This design was run with a modified .lib file in place of the original IHP SG13G2 PDK's. Gate delays, capacitances and power were changed (see the excerpt below), so these are not the results of the original IHP SG13G2. The PDK's .lef, .gds and wire RC files are unchanged.

===== src/rtl/layer_compositor.sv =====
// layer_compositor: LAYERS-stage alpha-blending pipeline with a single
// global-advance valid/ready handshake.
//
// Stage k blends foreground layer k over the result of stage k-1; stage 0
// blends layer 0 over the background. Each stage carries the fg/alpha/enable
// payload of the layers above it, so every stage only needs the pixel it was
// handed.
//
// Optional build macro: LAYER_COMPOSITOR_ROUND_EN
//   defined   -> blend rounds half up (adds 2^(AW-1) before the shift)
//   undefined -> blend truncates
//
// Ports:
//   clk_i          clock, rising edge
//   rst_i          synchronous active-high reset
//   s_valid_i      input pixel valid
//   s_ready_o      input pixel accepted when high with s_valid_i
//   s_de_i         display-enable sideband
//   s_bg_i         background pixel {R,G,B}
//   s_fg_i         foreground pixels, layer k in slice k (layer 0 at bottom)
//   s_alpha_i      per-layer alpha, slice k for layer k
//   s_layer_en_i   per-layer enable
//   m_valid_o      output pixel valid
//   m_ready_i      downstream ready
//   m_de_o         display-enable delayed with the pixel
//   m_rgb_o        composited pixel {R,G,B}, zero whenever m_de_o is low
module layer_compositor #(
   parameter int unsigned CW     = 4,
   parameter int unsigned AW     = 3,
   parameter int unsigned LAYERS = 2
) (
   input  logic                     clk_i,
   input  logic                     rst_i,
   input  logic                     s_valid_i,
   output logic                     s_ready_o,
   input  logic                     s_de_i,
   input  logic [3*CW-1:0]          s_bg_i,
   input  logic [LAYERS*3*CW-1:0]   s_fg_i,
   input  logic [LAYERS*AW-1:0]     s_alpha_i,
   input  logic [LAYERS-1:0]        s_layer_en_i,
   output logic                     m_valid_o,
   input  logic                     m_ready_i,
   output logic                     m_de_o,
   output logic [3*CW-1:0]          m_rgb_o
);

   localparam int unsigned PW   = 3 * CW;         // pixel width
   localparam int unsigned LW   = PW + AW + 1;    // per-layer payload {en, alpha, fg}
   localparam int unsigned BW   = CW + AW + 1;    // blend intermediate width
   localparam int unsigned WMAX = 1 << AW;        // full-scale weight
`ifdef LAYER_COMPOSITOR_ROUND_EN
   localparam int unsigned RND  = 1 << (AW - 1);
`else
   localparam int unsigned RND  = 0;
`endif

   // Per-channel blend: (fg*w + bg*(2^AW-w) + r) >> AW; cannot exceed 2^CW-1.
   function automatic logic [PW-1:0] blend_px(input logic [PW-1:0] fg,
                                              input logic [PW-1:0] bg,
                                              input logic [AW:0]   w);
      logic [PW-1:0] res;
      logic [BW-1:0] acc;
      res = '0;
      for (int c = 0; c < 3; c++) begin
         acc = BW'(fg[c*CW +: CW]) * BW'(w)
             + BW'(bg[c*CW +: CW]) * (BW'(WMAX) - BW'(w))
             + BW'(RND);
         res[c*CW +: CW] = CW'(acc >> AW);
      end
      return res;
   endfunction

   logic                   w_adv;
   logic [LAYERS*LW-1:0]   w_lay_in;

   // Whole pipeline moves together unless the output is held by the sink.
   assign w_adv     = !m_valid_o || m_ready_i;
   assign s_ready_o = w_adv;

   // Repack the input layers as {en, alpha, fg} records, layer 0 lowest.
   for (genvar l = 0; l < LAYERS; l++) begin : g_pack
      assign w_lay_in[l*LW +: LW] = {s_layer_en_i[l], s_alpha_i[l*AW +: AW], s_fg_i[l*PW +: PW]};
   end

   for (genvar k = 0; k < LAYERS; k++) begin : g_stage
      localparam int unsigned NIN = LAYERS - k;   // layers k..LAYERS-1 arrive here

      logic [NIN*LW-1:0] w_lay;
      logic [PW-1:0]     w_acc;
      logic              w_vin;
      logic              w_dein;
      logic [PW-1:0]     w_fg;
      logic [AW-1:0]     w_a;
      logic              w_en;
      logic [AW:0]       w_w;
      logic [PW-1:0]     w_res;
      logic [PW-1:0]     w_out;

      logic              r_valid;
      logic              r_de;
      logic [PW-1:0]     r_rgb;

      if (k == 0) begin : g_src
         assign w_lay  = w_lay_in;
         assign w_acc  = s_bg_i;
         assign w_vin  = s_valid_i;
         assign w_dein = s_de_i;
      end else begin : g_src
         assign w_lay  = g_stage[k-1].g_up.r_up;
         assign w_acc  = g_stage[k-1].r_rgb;
         assign w_vin  = g_stage[k-1].r_valid;
         assign w_dein = g_stage[k-1].r_de;
      end

      assign w_fg = w_lay[PW-1:0];
      assign w_a  = w_lay[PW +: AW];
      assign w_en = w_lay[PW + AW];

      // Top alpha code maps to full weight so that layer is passed exactly.
      assign w_w   = (w_a == {AW{1'b1}}) ? (AW+1)'(WMAX) : {1'b0, w_a};
      assign w_res = w_en ? blend_px(w_fg, w_acc, w_w) : w_acc;
      // Blanked pixels and bubbles carry black.
      assign w_out = (w_vin && w_dein) ? w_res : '0;

      // Stage result register.
      always_ff @(posedge clk_i) begin
         if (rst_i) begin
            r_valid <= 1'b0;
            r_de    <= 1'b0;
            r_rgb   <= '0;
         end else if (w_adv) begin
            r_valid <= w_vin;
            r_de    <= w_vin & w_dein;
            r_rgb   <= w_out;
         end
      end

      // Payload of the layers still to be blended by later stages.
      if (k < LAYERS - 1) begin : g_up
         logic [(NIN-1)*LW-1:0] r_up;
         always_ff @(posedge clk_i) begin
            if (rst_i) begin
               r_up <= '0;
            end else if (w_adv) begin
               r_up <= w_lay[NIN*LW-1:LW];
            end
         end
      end
   end

   assign m_valid_o = g_stage[LAYERS-1].r_valid;
   assign m_de_o    = g_stage[LAYERS-1].r_de;
   assign m_rgb_o   = g_stage[LAYERS-1].r_rgb;

endmodule


===== config.mk =====
export PLATFORM = ihp-sg13g2
export DESIGN_NAME = layer_compositor
export DESIGN_NICKNAME = d
export VERILOG_FILES = /design/src/rtl/layer_compositor.sv
export SDC_FILE = /design/constraint.sdc
export NUM_CORES = 1
export LEC_CHECK = 0
export CORE_AREA = 20 20 250 253
export DETAILED_ROUTE_END_ITERATION = 7
export DIE_AREA = 0 0 270 273
export DONT_BUFFER_PORTS = 1
export GPL_TIMING_DRIVEN = 0
export HOLD_SLACK_MARGIN = 0.15
export LIB_FILES = /design/modified/sg13g2_stdcell_typ_1p20V_25C.lib
export PLACE_DENSITY = 0.48
export SKIP_LAST_GASP = 1
export SLEW_MARGIN = 10
export SYNTH_ARGS = -nofsm -noshare
export SYNTH_HDL_FRONTEND = slang
export SYNTH_SLANG_ARGS = --single-unit

===== constraint.sdc =====
create_clock -name clk_i -period 2.1 [get_ports clk_i]
set_input_delay 0.315 -clock clk_i [delete_from_list [all_inputs] [get_ports clk_i]]
set_output_delay 0.315 -clock clk_i [all_outputs]
set_load 0.005 [all_outputs]

===== ihp-sg13g2_excerpts/config.mk =====
# Some lines of ihp-sg13g2/config.mk
# The design's config.mk overrides what is set with ?=.
export DONT_USE_CELLS += \
sg13g2_lgcp_1 \
sg13g2_sighold \
sg13g2_slgcp_1 \
sg13g2_dfrbp_2
export MIN_ROUTING_LAYER    ?= Metal2
export MAX_ROUTING_LAYER    ?= Metal5

===== ihp-sg13g2_excerpts/tech.lef =====
# Some lines of ihp-sg13g2/lef/sg13g2_tech.lef
LAYER Metal2
  TYPE ROUTING ;
  DIRECTION VERTICAL ;
  PITCH 0.48 ;
  WIDTH 0.20 ;
END Metal2
LAYER Metal3
  TYPE ROUTING ;
  DIRECTION HORIZONTAL ;
  PITCH 0.42 ;
  WIDTH 0.20 ;
END Metal3
LAYER Metal4
  TYPE ROUTING ;
  DIRECTION VERTICAL ;
  PITCH 0.48 ;
  WIDTH 0.20 ;
END Metal4
LAYER Metal5
  TYPE ROUTING ;
  DIRECTION HORIZONTAL ;
  PITCH 0.42 ;
  WIDTH 0.20 ;
END Metal5
# Some lines of ihp-sg13g2/lef/sg13g2_stdcell.lef
SITE CoreSite
  CLASS CORE ;
  SIZE 0.48 BY 3.78 ;
END CoreSite

===== ihp-sg13g2_excerpts/setRC.tcl =====
# Some lines of ihp-sg13g2/setRC.tcl
# Resistance in kohm and capacitance in pF, per um of wire. Final timing uses extracted values instead.
set_layer_rc -layer Metal2 -resistance 2.53519E-03 -capacitance 1.69121E-04
set_layer_rc -layer Metal3 -resistance 1.54329E-03 -capacitance 1.82832E-04
set_layer_rc -layer Metal4 -resistance 6.31424E-04 -capacitance 1.66454E-04
set_layer_rc -layer Metal5 -resistance 6.84051E-04 -capacitance 8.57431E-05
set_wire_rc -signal -resistance 2.07259E-03 -capacitance 1.73072E-04
set_wire_rc -clock -resistance 2.48603E-03 -capacitance 1.44812E-04

===== ihp-sg13g2_excerpts/modified/cells.lib =====
/* Modified .lib (not the original IHP SG13G2 values) */
/* Excerpt of the modified library that the flow read. It holds, for a selection of cell families,
   the type with the most total area after synthesis of the first run. Some cells of the worst setup
   path after synthesis of the first run are included. Delay tables are given for some arcs of that
   path, cut to the rows and columns near its slews and loads. Where several tables fit an arc's
   edges, the slowest sets its delay; tables that set no delay on this path are left out. Further
   tables are examples, with their first few index points only. Other cells, attributes and tables
   are omitted. */
/* /design/modified/sg13g2_stdcell_typ_1p20V_25C.lib (modified) */
library (sg13g2_stdcell_typ_1p20V_25C) {
  delay_model : table_lookup;
  capacitive_load_unit (1,pf);
  leakage_power_unit : "1pW";
  time_unit : "1ns";
  voltage_unit : "1V";
  nom_voltage : 1.2;
  power_lut_template (POWER_7x7ds1) {
    variable_1 : input_transition_time;
    variable_2 : total_output_net_capacitance;
  }
  lu_table_template (TIMING_DELAY_7x7ds1) {
    variable_1 : input_net_transition;
    variable_2 : total_output_net_capacitance;
  }
  power_lut_template (passive_POWER_7x1ds1) {
    variable_1 : input_transition_time;
  }
  cell (sg13g2_a21oi_1) {
    area : 9.072;
    cell_leakage_power : 160.268;
    pin (Y) {
      direction : "output";
      function : "!((A1*A2)+B1)";
      max_capacitance : 0.3;
      timing () {
        related_pin : "A1";
        timing_sense : negative_unate;
        timing_type : combinational;
        cell_rise (TIMING_DELAY_7x7ds1) {
          index_1 ("0.0186, 0.0966, 0.174");
          index_2 ("0.001, 0.0234");
          values ( \
            "0.0440956, 0.167981", \
            "0.0682889, 0.198492", \
            "0.0815324, 0.224145" \
          );
        }
      }
    }
    pin (A1) {
      direction : "input";
      capacitance : 0.00352629;
    }
    pin (A2) {
      direction : "input";
      capacitance : 0.0035679;
    }
    pin (B1) {
      direction : "input";
      capacitance : 0.0033676;
    }
  }
  cell (sg13g2_and2_1) {
    area : 9.072;
    cell_leakage_power : 170.636;
    pin (X) {
      direction : "output";
      function : "(A*B)";
      max_capacitance : 0.3;
      timing () {
        related_pin : "A";
        timing_sense : positive_unate;
        timing_type : combinational;
        cell_rise (TIMING_DELAY_7x7ds1) {
          index_1 ("0.0186, 0.0966");
          index_2 ("0.001, 0.0234, 0.039");
          values ( \
            "0.0464082, 0.0945574, 0.125149", \
            "0.068941, 0.117772, 0.14831" \
          );
        }
      }
    }
    pin (A) {
      direction : "input";
      capacitance : 0.00371214;
    }
    pin (B) {
      direction : "input";
      capacitance : 0.00370274;
    }
  }
  cell (sg13g2_buf_1) {
    area : 7.2576;
    cell_leakage_power : 174.301;
    pin (X) {
      direction : "output";
      function : "A";
      max_capacitance : 0.3;
    }
    pin (A) {
      direction : "input";
      capacitance : 0.00221812;
    }
  }
  cell (sg13g2_buf_2) {
    area : 9.072;
    pin (X) {
      direction : "output";
      function : "A";
      max_capacitance : 0.6;
      timing () {
        related_pin : "A";
        timing_sense : positive_unate;
        timing_type : combinational;
        cell_fall (TIMING_DELAY_7x7ds1) {
          index_1 ("0.0186, 0.0966");
          index_2 ("0.001, 0.0468, 0.078");
          values ( \
            "0.0470067, 0.0943774, 0.121434", \
            "0.0749431, 0.123315, 0.150436" \
          );
        }
      }
    }
    pin (A) {
      direction : "input";
      capacitance : 0.00256687;
    }
  }
  cell (sg13g2_dfrbpq_1) {
    area : 48.9888;
    cell_leakage_power : 837.246;
    pin (Q) {
      direction : "output";
      function : "IQ";
      max_capacitance : 0.3;
      timing () {
        related_pin : "CLK";
        timing_sense : non_unate;
        timing_type : rising_edge;
        cell_rise (TIMING_DELAY_7x7ds1) {
          index_1 ("0.0186, 0.0966");
          index_2 ("0.001, 0.0234, 0.039");
          values ( \
            "0.103166, 0.146227, 0.174816", \
            "0.127963, 0.171403, 0.200068" \
          );
        }
      }
    }
    pin (CLK) {
      direction : "input";
      capacitance : 0.00307434;
      internal_power () {
        rise_power (passive_POWER_7x1ds1) {
          index_1 ("0.0186, 0.0966");
          values ( \
            "0.00961072, 0.00927463" \
          );
        }
      }
    }
    pin (D) {
      direction : "input";
      capacitance : 0.00157578;
    }
    pin (RESET_B) {
      direction : "input";
      capacitance : 0.00564619;
    }
    ff (IQ,IQN) {
      clear : "RESET_B'";
      clocked_on : "CLK";
      next_state : "D";
    }
  }
  cell (sg13g2_inv_1) {
    area : 5.4432;
    cell_leakage_power : 56.7029;
    pin (Y) {
      direction : "output";
      function : "!(A)";
      max_capacitance : 0.3;
      timing () {
        related_pin : "A";
        timing_sense : negative_unate;
        timing_type : combinational;
        cell_rise (TIMING_DELAY_7x7ds1) {
          index_1 ("0.0186, 0.0966");
          index_2 ("0.0234, 0.039");
          values ( \
            "0.08235, 0.124293", \
            "0.123558, 0.167172" \
          );
        }
      }
    }
    pin (A) {
      direction : "input";
      capacitance : 0.00432985;
    }
  }
  cell (sg13g2_mux2_1) {
    area : 18.144;
    cell_leakage_power : 248.802;
    pin (X) {
      direction : "output";
      function : "(!S*A0)+(S*A1)";
      max_capacitance : 0.3;
      timing () {
        related_pin : "S";
        timing_sense : negative_unate;
        timing_type : combinational;
        when : "(A0 * !A1)";
        cell_fall (TIMING_DELAY_7x7ds1) {
          index_1 ("0.0966, 0.174");
          index_2 ("0.001, 0.0234");
          values ( \
            "0.151353, 0.209437", \
            "0.170074, 0.228055" \
          );
        }
      }
    }
    pin (A0) {
      direction : "input";
      capacitance : 0.00322544;
    }
    pin (A1) {
      direction : "input";
      capacitance : 0.00334615;
    }
    pin (S) {
      direction : "input";
      capacitance : 0.00585836;
    }
  }
  cell (sg13g2_nand2_1) {
    area : 7.2576;
    cell_leakage_power : 116.994;
    pin (Y) {
      direction : "output";
      function : "!(A*B)";
      max_capacitance : 0.3;
      timing () {
        related_pin : "A";
        timing_sense : negative_unate;
        timing_type : combinational;
        cell_rise (TIMING_DELAY_7x7ds1) {
          index_1 ("0.0186, 0.0966, 0.174");
          index_2 ("0.001, 0.0234");
          values ( \
            "0.0145395, 0.0555906", \
            "0.0279716, 0.0828883", \
            "0.0346748, 0.104517" \
          );
        }
      }
    }
    pin (A) {
      direction : "input";
      capacitance : 0.00372285;
    }
    pin (B) {
      direction : "input";
      capacitance : 0.00384177;
    }
  }
  cell (sg13g2_nor2_1) {
    area : 7.2576;
    cell_leakage_power : 99.5082;
    pin (Y) {
      direction : "output";
      function : "!(A+B)";
      max_capacitance : 0.3;
      timing () {
        related_pin : "A";
        timing_sense : negative_unate;
        timing_type : combinational;
        cell_fall (TIMING_DELAY_7x7ds1) {
          index_1 ("0.0186, 0.0966");
          index_2 ("0.001, 0.0234");
          values ( \
            "0.0211235, 0.064394", \
            "0.0432068, 0.103527" \
          );
        }
      }
    }
    pin (A) {
      direction : "input";
      capacitance : 0.00374004;
    }
    pin (B) {
      direction : "input";
      capacitance : 0.00359044;
    }
  }
  cell (sg13g2_o21ai_1) {
    area : 9.072;
    cell_leakage_power : 159.566;
    pin (Y) {
      direction : "output";
      function : "!((A1+A2)*B1)";
      max_capacitance : 0.3;
      timing () {
        related_pin : "A1";
        timing_sense : negative_unate;
        timing_type : combinational;
        cell_fall (TIMING_DELAY_7x7ds1) {
          index_1 ("0.0186, 0.0966, 0.174");
          index_2 ("0.001, 0.0234");
          values ( \
            "0.0468061, 0.142798", \
            "0.0739443, 0.178321", \
            "0.0907849, 0.208361" \
          );
        }
      }
      internal_power () {
        related_pin : "B1";
        rise_power (POWER_7x7ds1) {
          index_1 ("0.0186, 0.0966");
          index_2 ("0.001, 0.0234");
          values ( \
            "0.00112199, 0.00146223", \
            "0.00102038, 0.00130586" \
          );
        }
      }
    }
    pin (A1) {
      direction : "input";
      capacitance : 0.00350641;
    }
    pin (A2) {
      direction : "input";
      capacitance : 0.00347422;
    }
    pin (B1) {
      direction : "input";
      capacitance : 0.00333802;
    }
  }
  cell (sg13g2_or2_1) {
    area : 9.072;
    cell_leakage_power : 119.491;
    pin (X) {
      direction : "output";
      function : "(A+B)";
      max_capacitance : 0.3;
      timing () {
        related_pin : "A";
        timing_sense : positive_unate;
        timing_type : combinational;
        cell_rise (TIMING_DELAY_7x7ds1) {
          index_1 ("0.0186, 0.0966");
          index_2 ("0.001, 0.0234, 0.039");
          values ( \
            "0.0343837, 0.074628, 0.101122", \
            "0.0570535, 0.0976171, 0.124144" \
          );
        }
      }
    }
    pin (A) {
      direction : "input";
      capacitance : 0.00271563;
    }
    pin (B) {
      direction : "input";
      capacitance : 0.00252683;
    }
  }
  cell (sg13g2_tiehi) {
    area : 7.2576;
    cell_leakage_power : 55.7435;
    pin (L_HI) {
      direction : "output";
      function : "1";
    }
  }
  cell (sg13g2_xnor2_1) {
    area : 14.5152;
    cell_leakage_power : 239.563;
    pin (Y) {
      direction : "output";
      function : "!(A^B)";
      max_capacitance : 0.3;
      internal_power () {
        related_pin : "B";
        rise_power (POWER_7x7ds1) {
          index_1 ("0.0186, 0.0966, 0.174");
          index_2 ("0.001, 0.0234");
          values ( \
            "0.00763647, 0.00760474", \
            "0.00731277, 0.00746412", \
            "0.00731813, 0.0074775" \
          );
        }
      }
    }
    pin (A) {
      direction : "input";
      capacitance : 0.00775807;
    }
    pin (B) {
      direction : "input";
      capacitance : 0.00702187;
    }
  }
  cell (sg13g2_xor2_1) {
    area : 14.5152;
    pin (X) {
      direction : "output";
      function : "(A^B)";
      max_capacitance : 0.3;
      timing () {
        related_pin : "A";
        timing_sense : positive_unate;
        timing_type : combinational;
        when : "!B";
        cell_rise (TIMING_DELAY_7x7ds1) {
          index_1 ("0.0186, 0.0966, 0.174, 0.3294");
          index_2 ("0.001, 0.0234");
          values ( \
            "0.0775822, 0.222091", \
            "0.117398, 0.261175", \
            "0.144301, 0.287396", \
            "0.183961, 0.326269" \
          );
        }
      }
    }
    pin (A) {
      direction : "input";
      capacitance : 0.00792847;
    }
    pin (B) {
      direction : "input";
      capacitance : 0.00708714;
    }
  }
}

# results with the modified .lib
# Use of the excerpt's cells after synthesis of the first run

Instances and area:

| cell             | count | total area (um2) |
|---|---|---|
| dfrbpq_1         | 44    | 2155.5 |
| o21ai_1          | 150   | 1360.8 |
| xnor2_1          | 85    | 1233.8 |
| nand2_1          | 156   | 1132.2 |
| a21oi_1          | 101   | 916.3 |
| buf_1            | 99    | 718.5 |
| nor2_1           | 98    | 711.2 |
| xor2_1           | 44    | 638.7 |
| mux2_1           | 26    | 471.7 |
| and2_1           | 41    | 372.0 |
| inv_1            | 32    | 174.2 |
| buf_2            | 18    | 163.3 |
| or2_1            | 14    | 127.0 |
| tiehi            | 1     | 7.3 |
| other types (23) | 394   | 4402.9 |
| total            | 1303  | 14585.3 |

# Slew, load and delay along the worst setup path after synthesis of the first run

Ideal clock, no wire load.

Kind: input -> register
Input arrival: 0.3150 ns

Arcs:

| cell     | timing arc | edges        | input slew (ns) | fanout | output load (pF) | arc delay (ns) |
|---|---|---|---|---|---|---|
| buf_2    | A -> X     | fall -> fall | 0.0000          | 7      | 0.0271           | 0.0672 |
| inv_1    | A -> Y     | fall -> rise | 0.0409          | 9      | 0.0376           | 0.1327 |
| mux2_1   | S -> X     | rise -> fall | 0.1544          | 1      | 0.0034           | 0.1715 |
| a22oi_1  | B1 -> Y    | fall -> rise | 0.0328          | 2      | 0.0110           | 0.1145 |
| xor2_1   | A -> X     | rise -> rise | 0.1236          | 3      | 0.0155           | 0.2197 |
| xor2_1   | A -> X     | rise -> rise | 0.1722          | 1      | 0.0070           | 0.1823 |
| xnor2_1  | B -> Y     | rise -> fall | 0.1056          | 4      | 0.0173           | 0.1596 |
| a21oi_1  | A1 -> Y    | fall -> rise | 0.1437          | 1      | 0.0037           | 0.0930 |
| nor2_1   | A -> Y     | rise -> fall | 0.0697          | 1      | 0.0033           | 0.0411 |
| o21ai_1  | A2 -> Y    | fall -> rise | 0.0262          | 2      | 0.0099           | 0.1254 |
| nor2b_1  | B_N -> Y   | rise -> rise | 0.1351          | 2      | 0.0114           | 0.1490 |
| o21ai_1  | A1 -> Y    | rise -> fall | 0.1021          | 1      | 0.0035           | 0.0867 |
| a221oi_1 | B2 -> Y    | fall -> rise | 0.0494          | 1      | 0.0016           | 0.1164 |

Data arrival time: 1.9741 ns
Data required time: 2.0095 ns
Setup slack: 0.0355 ns

# results with the modified .lib
==> results.md, run 1 <==
- Status: finished clean
- Gate Count Post-Synth: 1303
- Port Buf Inserts: 0
- Initial core utilization: 0.280
- Die area: 73700 um2
- Layout Area Growth over Synthesis: 33.1%
- Clock transition at the registers of the reported paths: 0.03 ns
- Most instantiated cells after synthesis: sg13g2_nand2_1, sg13g2_o21ai_1, sg13g2_a21oi_1
- Depth of the CTS H-tree: 3
- Global-route wire length before repair: roughly 71 mm
- Leading register cell type out of synthesis: sg13g2_dfrbpq_1
- Routed length per placed instance: about 30 um
- Sink count of the clock tree: 44
- Post-Syn Area per Cell: roughly 11 um2
- Antenna-violating nets left: 0
- Total number of yosys warnings: 1
- Maximum clock skew at final layout: just under 0.009 ns
- Tap cells: 0
- Library cell with the highest instance count after synthesis: sg13g2_nand2_1
- Slew Limit Headroom: 0.840
- Last weighted congestion value of the routability-driven placer: 0.519
- Post-Route Setup TNS: 0 ns
- Cell accounting for the most synthesized area: sg13g2_dfrbpq_1
- Number of standard cells in the layout, taps in and fillers out: approximately 1700
- Count of boundary I/O pins: 64
- Area share of the largest cell type after synthesis: 0.148
- Top achievable clock speed: 487 MHz
- Diode insertion count for antenna repair: 0
- Area of all placed cells without fillers: between 15000 and 20000 um2
- Die extent in x: between 200 and 300 um
- Placed cell count: between 1000 and 1500
- Max capacitance violation total: 0
- Max-slew violation count: 0
- Overall track demand over capacity in global routing: 0.0843
- Setup repair after global routing missed its margin: yes
- Startpoint type of the worst setup path: register
- Measured slew at the worst slew-check pin: between 0.4 and 0.5 ns
- Final critical path time including I/O delays and setup: ~2 ns
- Pins over their fanout limit: 0
- Final hold violations: 0
- VDD IR-drop max: about 0.0056 V
- Class of the worst hold path: register to register
- Endpoint arrival time on the critical path: around 2.1 ns
- Critical path peak fanout: 7
- DRC Markers: 0
- Final setup violating endpoints: 0
- Grt total ovfl: 0
- DP HPWL: roughly 38 mm
- Total number of vias: approximately 11000
- Max clock buf depth: 2
- Via-to-Cell Ratio: 6.39
- Area of placed instances: approximately 16000 um2
- Synth area leaders: sg13g2_dfrbpq_1, sg13g2_o21ai_1, sg13g2_xnor2_1
- Number of storage elements in the synthesis netlist: 44
- TritonCTS clock tree: built
- Fraction of final layout cells with drive strength greater than 1: 0.146
- Number of design-rule violations left by the first detailed-router iteration: about 810
- Detailed-route wire length: around 50 mm
- Share of the cycle needed by the critical path after routing: 0.978
- Data required time of the critical path: roughly 2.2 ns
- Number of core rows: 60
- Pwr Density: 169 nW/um2
- Leakage component of the power: between 2000 and 2500 nW
- Die H: approximately 270 um
- CTS Root Buffer Type: sg13g2_buf_8
- Total Nets Final: about 1700
- Summed instance area of the synthesized netlist: 14600 um2
- Count of distinct cell types in the synthesized netlist: 37
- Critical path capture point type: register
- Via count of the first global-routing pass: between 9000 and 10000
- Largest net degree at the start of global routing: 9
- Fraction of the yosys area taken by sequential cells: 0.148
- Hold Buf Count CTS: 0
- Antenna violations before repair: 0
- First-pass DRT Iterations: 5
- Category of the critical setup timing path: register to register
- Area of the placeable core: 52000 um2
- Total CTS buffers: 9
- Worst-skew pair later-pin latency: ~0.14 ns
[metrics by stage]
step	power [mW]	hold WS (ns)	worst slack, ns	utilization
final	3.29	0.208	0.0464	0.373
after global routing	3.47	0.226	-0.0881	0.373
after CTS	3.11	0.215	0.000714	0.340
after detailed placement	2.32	0.210	-0.931	0.300
after global placement	2.26	0.207	-0.451	0.286
after floorplan	2.00	0.187	0.0355	-
[routing by layer]
metal / global-route usage / wire, um
Metal2: 0.212 / 25000
Metal3: 0.129 / 21100
Metal4: 0.00622 / 3660
Metal5: 0 / 127
[worst max-delay path: stages (launching register included)]
cell	delay, ns
sg13g2_dfrbpq_2	0.13
sg13g2_buf_16	0.06
sg13g2_buf_16	0.05
sg13g2_nor2_2	0.08
sg13g2_buf_8	0.07
sg13g2_xnor2_1	0.16
sg13g2_o21ai_1	0.11
sg13g2_buf_2	0.08
sg13g2_xnor2_1	0.11
sg13g2_buf_1	0.07
sg13g2_buf_1	0.06
sg13g2_buf_1	0.05
sg13g2_buf_1	0.05
sg13g2_buf_1	0.05
sg13g2_buf_1	0.05
sg13g2_buf_1	0.05
sg13g2_buf_1	0.06
sg13g2_a21oi_2	0.09
sg13g2_xnor2_1	0.16
sg13g2_xnor2_1	0.15
sg13g2_xnor2_1	0.14
sg13g2_a21oi_1	0.08
sg13g2_o21ai_1	0.09
[logic make-up (layout without fill, tap and decap cells)]
family / Yosys count / in the layout / synth area share
multiplexers: 27 / 27 / 0.0337
XOR/XNOR: 129 / 129 / 0.128
buffers and inverters: 167 / 490 / 0.0998
flip-flops: 44 / 44 / 0.148
other: 1 / 44 / 0.000498
AND/OR/NAND/NOR: 553 / 553 / 0.324
AO/OA/AOI/OAI: 382 / 382 / 0.266
[where the power goes]
part	internal, mW	total, mW	switching, mW
combinational	0.656	1.67	1.01
sequential	1.02	1.04	0.0130
clock	0.289	0.580	0.289
[repair_timing]
action                     4_1_cts  5_1_grt
setup buffers                  140       75
setup endpoints to repair       24       24
pin swaps                       87      118
cloned                           0        0
gates resized for setup        158      131
[path summary, 6_finish.rpt]
path                            cells after the start  slack (ns)                      from          to
worst min register to register                      2        0.21                m_rgb_o[9]  m_rgb_o[9]
worst min-delay path                                2        0.21                m_rgb_o[9]  m_rgb_o[9]
worst max register to register                     22        0.05  g_stage[0].g_up.r_up[13]  m_rgb_o[6]
worst max-delay path                               22        0.05  g_stage[0].g_up.r_up[13]  m_rgb_o[6]
[flip-flops by register name, indices dropped and copies added (netlist names)]
name	cells
g_stage.g_up.r_up	16
g_stage.r_de	1
g_stage.r_rgb	12
g_stage.r_valid	1
m_de_o	1
m_rgb_o	12
m_valid_o	1
[layout make-up]
cell class                      count  area (um2)
Buffer                            134        1830
Clock buffer                       13         270
Fill cell                        3529       32600
Inverter                           32         178
Multi-Input combinational cell   1091       11200
Sequential cell                    44        2160
Tie cell                           44         319
Timing Repair Buffer              311        3480
[cells in the final DEF, fill, tap and decap left out, types with 16 or more instances in the layout]
cell type,n
sg13g2_buf_1,275
sg13g2_nand2_1,155
sg13g2_o21ai_1,150
sg13g2_a21oi_1,89
sg13g2_nor2_1,87
sg13g2_xnor2_1,85
sg13g2_buf_2,76
sg13g2_a22oi_1,66
sg13g2_nand3_1,64
sg13g2_buf_8,53
sg13g2_nand2b_1,51
sg13g2_xor2_1,44
sg13g2_tiehi,44
sg13g2_nor2b_1,43
sg13g2_dfrbpq_1,41
sg13g2_and2_1,38
sg13g2_a21o_1,35
sg13g2_inv_1,30
sg13g2_a221oi_1,29
sg13g2_buf_16,28
sg13g2_buf_4,25
sg13g2_mux2_1,21
sg13g2_nand3b_1,16
sg13g2_and3_1,16
(Power assumes the default switching activity.)
==> inputs of run 2 (changes only) <==
--- a/config.mk
+++ b/config.mk
@@ -5,6 +5,8 @@
 export SDC_FILE = /design/constraint.sdc
 export NUM_CORES = 1
 export LEC_CHECK = 0
+export CELL_PAD_IN_SITES_DETAIL_PLACEMENT = 0
+export CELL_PAD_IN_SITES_GLOBAL_PLACEMENT = 1
 export CORE_AREA = 20 20 250 253
 export DETAILED_ROUTE_END_ITERATION = 7
 export DIE_AREA = 0 0 270 273
@@ -12,8 +14,7 @@
 export GPL_TIMING_DRIVEN = 0
 export HOLD_SLACK_MARGIN = 0.15
 export LIB_FILES = /design/modified/sg13g2_stdcell_typ_1p20V_25C.lib
-export PLACE_DENSITY = 0.48
-export SKIP_LAST_GASP = 1
+export PLACE_DENSITY = 0.58
 export SLEW_MARGIN = 10
 export SYNTH_ARGS = -nofsm -noshare
 export SYNTH_HDL_FRONTEND = slang
# results with the modified .lib
==> run 2 against run 1 <==
Net effect:
- clock power fell by 3.8%
- largest cell class unchanged
- worst hold slack lost 0.0022 ns
- die area unchanged
- first-iteration DRC count down 18%
- clock-buffer cell count stayed put
- fmax shrank 1.5%
- critical path depth fell by 1
- sequential power about the same
- core utilization rose by 0.11 points
- routed wire length rose by 1.3%
==> results.md, run 2 (synthesis results as in run 1) <==
- Grt total ovfl: 0
- Last weighted congestion value of the routability-driven placer: about 0.49
- Via count of the first global-routing pass: approximately 10000
- Area of the placeable core: about 52000 um2
- DRC Markers: 0
- DP HPWL: 38.9 mm
- Leading cell types in the layout, fill and taps excluded: sg13g2_buf_1, sg13g2_nand2_1, sg13g2_o21ai_1, sg13g2_a21oi_1, sg13g2_xnor2_1
- Max-slew violation count: 0
- Setup repair after global routing missed its margin: yes
- Critical path capture point type: register
- Final total power: roughly 3.3 mW
- Endpoint arrival time on the critical path: approximately 2.1 ns
- Class of the worst hold path: register to register
- Hold Buf Count CTS: 0
- Max capacitance violation total: 0
- Layout Area Growth over Synthesis: 33.5%
- Max clock buf depth: 2
- Ordered list of cells on the worst path: buf_16 -> buf_16 -> nor2_2 -> xnor2_1 -> a22oi_1 -> xor2_1 -> buf_2 -> buf_1 -> buf_1 -> buf_1 -> buf_1 -> buf_1 -> buf_1 -> nor2_1 -> o21ai_1 -> buf_2 -> xnor2_1 -> xnor2_1 -> xnor2_1 -> a21oi_1 -> o21ai_1
- Slew Limit Headroom: 0.812
- TritonCTS clock tree: built
- Diode insertion count for antenna repair: 0
- Data required time of the critical path: 2.15 ns
- Count of boundary I/O pins: between 60 and 70
- Crit path max-delay family: XOR/XNOR gates
- Final-layout fill cell count: 3532
- Antenna-violating nets left: 0
- Category of the critical setup timing path: register to register
- Worst-skew pair later-pin latency: around 0.14 ns
- Total CTS buffers: 9
- Buf+Inv Stages, Crit Path: 10
- Detailed-route wire length: about 51 mm
- Most common cell after layout, fill and taps aside: sg13g2_buf_1
- Pins over their fanout limit: 0
- Top achievable clock speed: 480 MHz
- Share of the cycle needed by the critical path after routing: 0.993
- Flip-flop count of the largest register, all copies and words added: 16
- Die H: 273 um
- Leakage component of the power: about 2200 nW
- Routed length per placed instance: around 30 um
- CTS Root Buffer Type: sg13g2_buf_8
- Overall track demand over capacity in global routing: 0.0867
- Initial core utilization: 0.280
- Total Nets Final: 1729
- Total number of vias: approximately 11000
- Die extent in x: about 270 um
- Most Frequent Cell on Critical Path: sg13g2_buf_1
- Final hold violations: 0
- Number of standard cells in the layout, taps in and fillers out: between 1500 and 2000
- Number of design-rule violations left by the first detailed-router iteration: 668
- Depth of the CTS H-tree: 3
- Placed cell count: about 1400
- Minimum hold slack: roughly 0.21 ns
- Antenna violations before repair: 0
- Maximum clock skew at final layout: approximately 0.0043 ns
- Slowest Stage Delay on Critical Path: 0.17 ns
- Global-route wire length before repair: between 70 and 80 mm
- Die area: roughly 74000 um2
- Measured slew at the worst slew-check pin: 0.472 ns
- Fraction of final layout cells with drive strength greater than 1: 0.159
- Largest net degree at the start of global routing: 9
- VDD IR-drop max: ~0.0074 V
- Final setup violating endpoints: 0
- Via-to-Cell Ratio: roughly 6.3
- Final critical path time including I/O delays and setup: 2.08 ns
- First-pass DRT Iterations: 5
- Number of core rows: 60
- Status: finished clean
- Tap cells: 0
- Sink count of the clock tree: between 40 and 50
- Port Buf Inserts: 0
- Largest register by flop count: g_stage.g_up.r_up
- Startpoint type of the worst setup path: register
- Critical path peak fanout: 7
- Slowest library cell on the worst path: sg13g2_xnor2_1
- Pwr Density: approximately 170 nW/um2
- Clock transition at the registers of the reported paths: roughly 0.020 ns
## run 2: cell types whose count changed in the layout (fill, tap and decap cells not counted), sizes merged
cell / change
buf: +13
## run 2: path summary, 6_finish.rpt
check / depth (start not counted) / slack [ns] / end / from
worst max-delay path: 21 / 0.02 / m_rgb_o[10] / g_stage[0].g_up.r_up[13]
worst min-delay path: 2 / 0.21 / m_rgb_o[9] / m_rgb_o[9]
worst max register to register: 21 / 0.02 / m_rgb_o[10] / g_stage[0].g_up.r_up[13]
worst min register to register: 2 / 0.21 / m_rgb_o[9] / m_rgb_o[9]
## run 2: power breakdown
part / internal (mW) / switching (mW) / total [mW]
Clock: 0.289 / 0.268 / 0.558
Combinational: 0.658 / 1.03 / 1.69
Sequential: 1.03 / 0.0130 / 1.04
Total: 1.97 / 1.31 / 3.29
## run 2: repair_timing
action	4_1_cts	5_1_grt
endpoints found under the hold margin	0	0
setup endpoints to repair	24	23
pin swaps	102	155
setup buffers	138	91
gates resized for setup	198	109
## run 2: worst register-to-register path, stage delays in order (launching register included)
cell             delay [ns]
sg13g2_dfrbpq_2        0.13
sg13g2_buf_16          0.06
sg13g2_buf_16          0.05
sg13g2_nor2_2          0.10
sg13g2_xnor2_1         0.17
sg13g2_a22oi_1         0.16
sg13g2_xor2_1          0.16
sg13g2_buf_2           0.08
sg13g2_buf_1           0.05
sg13g2_buf_1           0.05
sg13g2_buf_1           0.05
sg13g2_buf_1           0.05
sg13g2_buf_1           0.05
sg13g2_buf_1           0.06
sg13g2_nor2_1          0.03
sg13g2_o21ai_1         0.08
sg13g2_buf_2           0.08
sg13g2_xnor2_1         0.12
sg13g2_xnor2_1         0.14
sg13g2_xnor2_1         0.13
sg13g2_a21oi_1         0.08
sg13g2_o21ai_1         0.10
## run 2: routing by layer
metal,GRT usage,vias to the layer above,routed length [um]
Metal2,0.211,4866,25400
Metal4,0.00272,14,2670
Metal5,0.00107,-,229
Metal3,0.140,410,22300
Metal1,-,5228,-
## run 2: per-stage QoR
step | setup TNS [ns] | area [um2] | utilization | setup slack [ns]
floorplan | 0 | 14900 | - | 0.0355
global placement | -7.05 | 14900 | 0.286 | -0.528
detailed placement | -20.10 | 15600 | 0.300 | -1.02
CTS | 0 | 18000 | 0.346 | 0.00138
global route | -0.648 | 19500 | 0.374 | -0.119
finish | 0 | 19500 | 0.374 | 0.0156
## run 2: layout make-up
cell class	instances	area, um2	area share
plain buffers	134	1720	0.0885
clock buffers	13	270	0.0139
inverters	32	185	0.00950
multi-input cells	1091	11200	0.576
flip-flops and latches	44	2160	0.111
tie cells	44	319	0.0164
repair buffers	324	3590	0.184
==> inputs of run 3 (changes only) <==
--- a/config.mk
+++ b/config.mk
@@ -5,16 +5,17 @@
 export SDC_FILE = /design/constraint.sdc
 export NUM_CORES = 1
 export LEC_CHECK = 0
+export ABC_AREA = 1
 export CELL_PAD_IN_SITES_DETAIL_PLACEMENT = 0
 export CELL_PAD_IN_SITES_GLOBAL_PLACEMENT = 1
-export CORE_AREA = 20 20 250 253
+export CORE_AREA = 20 20 246 249
 export DETAILED_ROUTE_END_ITERATION = 7
-export DIE_AREA = 0 0 270 273
+export DIE_AREA = 0 0 266 269
 export DONT_BUFFER_PORTS = 1
 export GPL_TIMING_DRIVEN = 0
 export HOLD_SLACK_MARGIN = 0.15
 export LIB_FILES = /design/modified/sg13g2_stdcell_typ_1p20V_25C.lib
-export PLACE_DENSITY = 0.58
+export PLACE_DENSITY = 0.6
 export SLEW_MARGIN = 10
 export SYNTH_ARGS = -nofsm -noshare
 export SYNTH_HDL_FRONTEND = slang
# results with the modified .lib
==> run 3 against run 2 <==
Net effect:
- sequential power is essentially flat
- total power shrank 16%
- fmax grew 5.6%
- clock power is essentially flat
- synthesized area shrank 3.7%
- setup slack gained 0.11 ns
- sequential share of layout area grew 3.0 points
- die area shrank 2.9%
- register-to-register slack gained 0.15 ns
- synthesized cell count grew 14%
- flip-flop and latch count is the same
- critical path type is now input port to register
- critical endpoint is now g_stage[0].r_rgb[10]
- largest power group unchanged
==> results.md, run 3 <==
- Status: finished clean
- Multiplexer share of the synthesized area: 0
- Area of the placeable core: 50300 um2
- Detailed-route wire length: about 37 mm
- Pwr Density: 181 nW/um2
- Post-Syn Area per Cell: approximately 9.5 um2
- Gate Count Post-Synth: between 1000 and 1500
- CTS Root Buffer Type: sg13g2_buf_8
- Summed instance area of the synthesized netlist: between 10000 and 15000 um2
- Antenna-violating nets left: 0
- TritonCTS clock tree: built
- Largest register by flop count: g_stage.g_up.r_up
- R2R cell count: 27
- Post-Route Setup TNS: 0 ns
- Startpoint type of the worst setup path: input port
- Slew Limit Headroom: 0.877
- Data required time of the critical path: roughly 2.2 ns
- Library cell with the highest instance count after synthesis: sg13g2_nand2_1
- Class of the worst hold path: register to register
- Tap cells: 0
- Placed cell count: approximately 1600
- Sink count of the clock tree: 44
- Grt total ovfl: 0
- Die area: between 70000 and 80000 um2
- Number of core rows: between 50 and 60
- Category of the critical setup timing path: input port to register
- Pins over their fanout limit: 0
- Worst setup path endpoint: g_stage[0].r_rgb[10]
- Share of the cycle needed by the critical path after routing: 0.940
- Synth area leaders: sg13g2_nand2_1, sg13g2_nand3_1, sg13g2_dfrbpq_1
- DP HPWL: roughly 31 mm
- Maximum clock skew at final layout: 0.00569 ns
- Cell accounting for the most synthesized area: sg13g2_nand2_1
- Final critical path time including I/O delays and setup: 1.97 ns
- Leading register cell type out of synthesis: sg13g2_dfrbpq_1
- Share of the synthesized area in compound gates (AO/OA/AOI/OAI): 0.0880
- Overall track demand over capacity in global routing: 0.0680
- Largest net degree at the start of global routing: 9
- Via-to-Cell Ratio: around 5.7
- Die extent in x: 266 um
- Fraction of final layout cells with drive strength greater than 1: 0.0700
- Number of storage elements in the synthesis netlist: 44
- DRC Markers: 0
- Metal3 WL: around 16 mm
- Simple-gate portion of the synthesized area: 0.593
- Leading cell types in the layout, fill and taps excluded: sg13g2_nand2_1, sg13g2_nand3_1, sg13g2_inv_1, sg13g2_buf_1, sg13g2_o21ai_1
- Max capacitance violation total: 0
- Fraction of the yosys area taken by sequential cells: 0.153
- Area share of the largest cell type after synthesis: 0.272
- Global-route wire length before repair: 56.7 mm
- Diode insertion count for antenna repair: 0
- Final hold violations: 0
- Setup repair after global routing missed its margin: yes
- Max clock buf depth: 2
- Initial core utilization: 0.279
- Last weighted congestion value of the routability-driven placer: ~0.5
- Antenna violations before repair: 0
- Total CTS buffers: 9
- Count of distinct cell types in the synthesized netlist: 35
- Worst-skew pair later-pin latency: approximately 0.14 ns
- Total Nets Final: about 1600
- Final setup violating endpoints: 0
- Xor and xnor area share after synthesis: 0.0361
- Worst flop-to-flop path startpoint: g_stage[0].g_up.r_up[12]
- Slowest Stage Delay on Critical Path: around 0.14 ns
- Depth of the CTS H-tree: 3
- Routed length on Metal4: 1.24 mm
- Routed length on Metal2: between 15 and 20 mm
- Critical path peak fanout: 8
- Die H: around 270 um
- Max-slew violation count: 0
- Routed length per placed instance: 23.2 um
- Most Frequent Cell on Critical Path: sg13g2_nand2_1
- Endpoint arrival time on the critical path: approximately 2.0 ns
- Flip-flop count of the largest register, all copies and words added: 16
- Number of design-rule violations left by the first detailed-router iteration: 401
- Slowest library cell on the worst path: sg13g2_nand2_1
- Total number of yosys warnings: 1
- Minimum hold slack: around 0.25 ns
- Critical path capture point type: register
- Worst reg2reg endpoint: m_rgb_o[10]
- Leakage component of the power: between 2000 and 2500 nW
- Count of boundary I/O pins: 64
- Layout Area Growth over Synthesis: 8.56%
- First-pass DRT Iterations: 4
- Area taken by multi-input logic gates: around 10000 um2
- Top achievable clock speed: 507 MHz
- Most common cell after layout, fill and taps aside: sg13g2_nand2_1
- Number of standard cells in the layout, taps in and fillers out: between 1500 and 2000
- Via count of the first global-routing pass: ~8900
- VDD IR-drop max: 0.00908 V
- Launch point of the critical path: s_alpha_i[0]
- Register area: ~2200 um2
- Measured slew at the worst slew-check pin: just over 0.3 ns
- Clock transition at the registers of the reported paths: about 0.02 ns
- Main combinational cell family by area after synthesis: simple AND/OR/NAND/NOR gates
- Final-layout fill cell count: around 3700
- Most instantiated cells after synthesis: sg13g2_nand2_1, sg13g2_nand3_1, sg13g2_inv_1
- Worst reg2reg setup slack: between 0.15 and 0.2 ns
- Total number of vias: 9133
- Final total power: between 2 and 3 mW
- Port Buf Inserts: 0
-- run 3: worst min-delay path by stage --
stage                     slack, ns  cells past startpoint                  to        start
final                          0.25                      4          m_rgb_o[9]   m_rgb_o[9]
after global routing           0.26                      2  g_stage[0].r_valid        rst_i
after CTS                      0.25                      4          m_rgb_o[6]   m_rgb_o[6]
after detailed placement       0.25                      4          m_rgb_o[6]   m_rgb_o[6]
after global placement         0.25                      4          m_rgb_o[6]   m_rgb_o[6]
after floorplan                0.23                      4         m_rgb_o[11]  m_rgb_o[11]
-- run 3: area by class of cell --
cell class / instances / share of cell area
clock buffers: 13 / 0.0177
multi-input cells: 1180 / 0.666
repair buffers: 58 / 0.0340
plain buffers: 59 / 0.0446
flip-flops and latches: 44 / 0.141
tie cells: 44 / 0.0209
inverters: 203 / 0.0752
-- run 3: timing repair --
item	in CTS	in global routing
hold endpoints to repair	0	0
pin swaps	3	23
endpoints found under the setup margin	18	23
setup buffers	5	23
hold buffers	0	0
resized for setup	10	39
-- run 3: through the flow --
| stage | cell area [um2] | util | setup slack [ns] |
|---|---|---|---|
| 2_1_floorplan | 14400 | - | 0.267 |
| 3_3_place_gp | 14400 | 0.286 | -0.131 |
| 3_5_place_dp | 14600 | 0.290 | -0.455 |
| 4_1_cts | 14900 | 0.297 | 0.000388 |
| 5_1_grt | 15300 | 0.303 | -0.0166 |
| 6_report | 15300 | 0.303 | 0.127 |
-- run 3: critical path, delay by kind of cell --
kind,cells,cell delay [ns]
AO/OA/AOI/OAI,3,0.24
AND/OR/NAND/NOR,18,0.91
buffers and inverters,8,0.55
-- run 3: layer usage --
layer	vias to the layer above	part of all wire	global-route usage
Metal5	-	0	0
Metal3	170	0.44	0.110
Metal2	4037	0.53	0.167
Metal1	4926	-	-
Metal4	0	0.033	0.000656
-- run 3: kinds of logic after synthesis --
group	after synthesis
other	1
buffers and inverters	262
XOR/XNOR	35
AO/OA/AOI/OAI	131
flip-flops	44
AND/OR/NAND/NOR	1014
-- run 3: power breakdown --
group | internal [mW] | switching, mW
clock network | 0.289 | 0.270
logic | 0.338 | 0.824
registers | 1.02 | 0.0166
total | 1.65 | 1.11
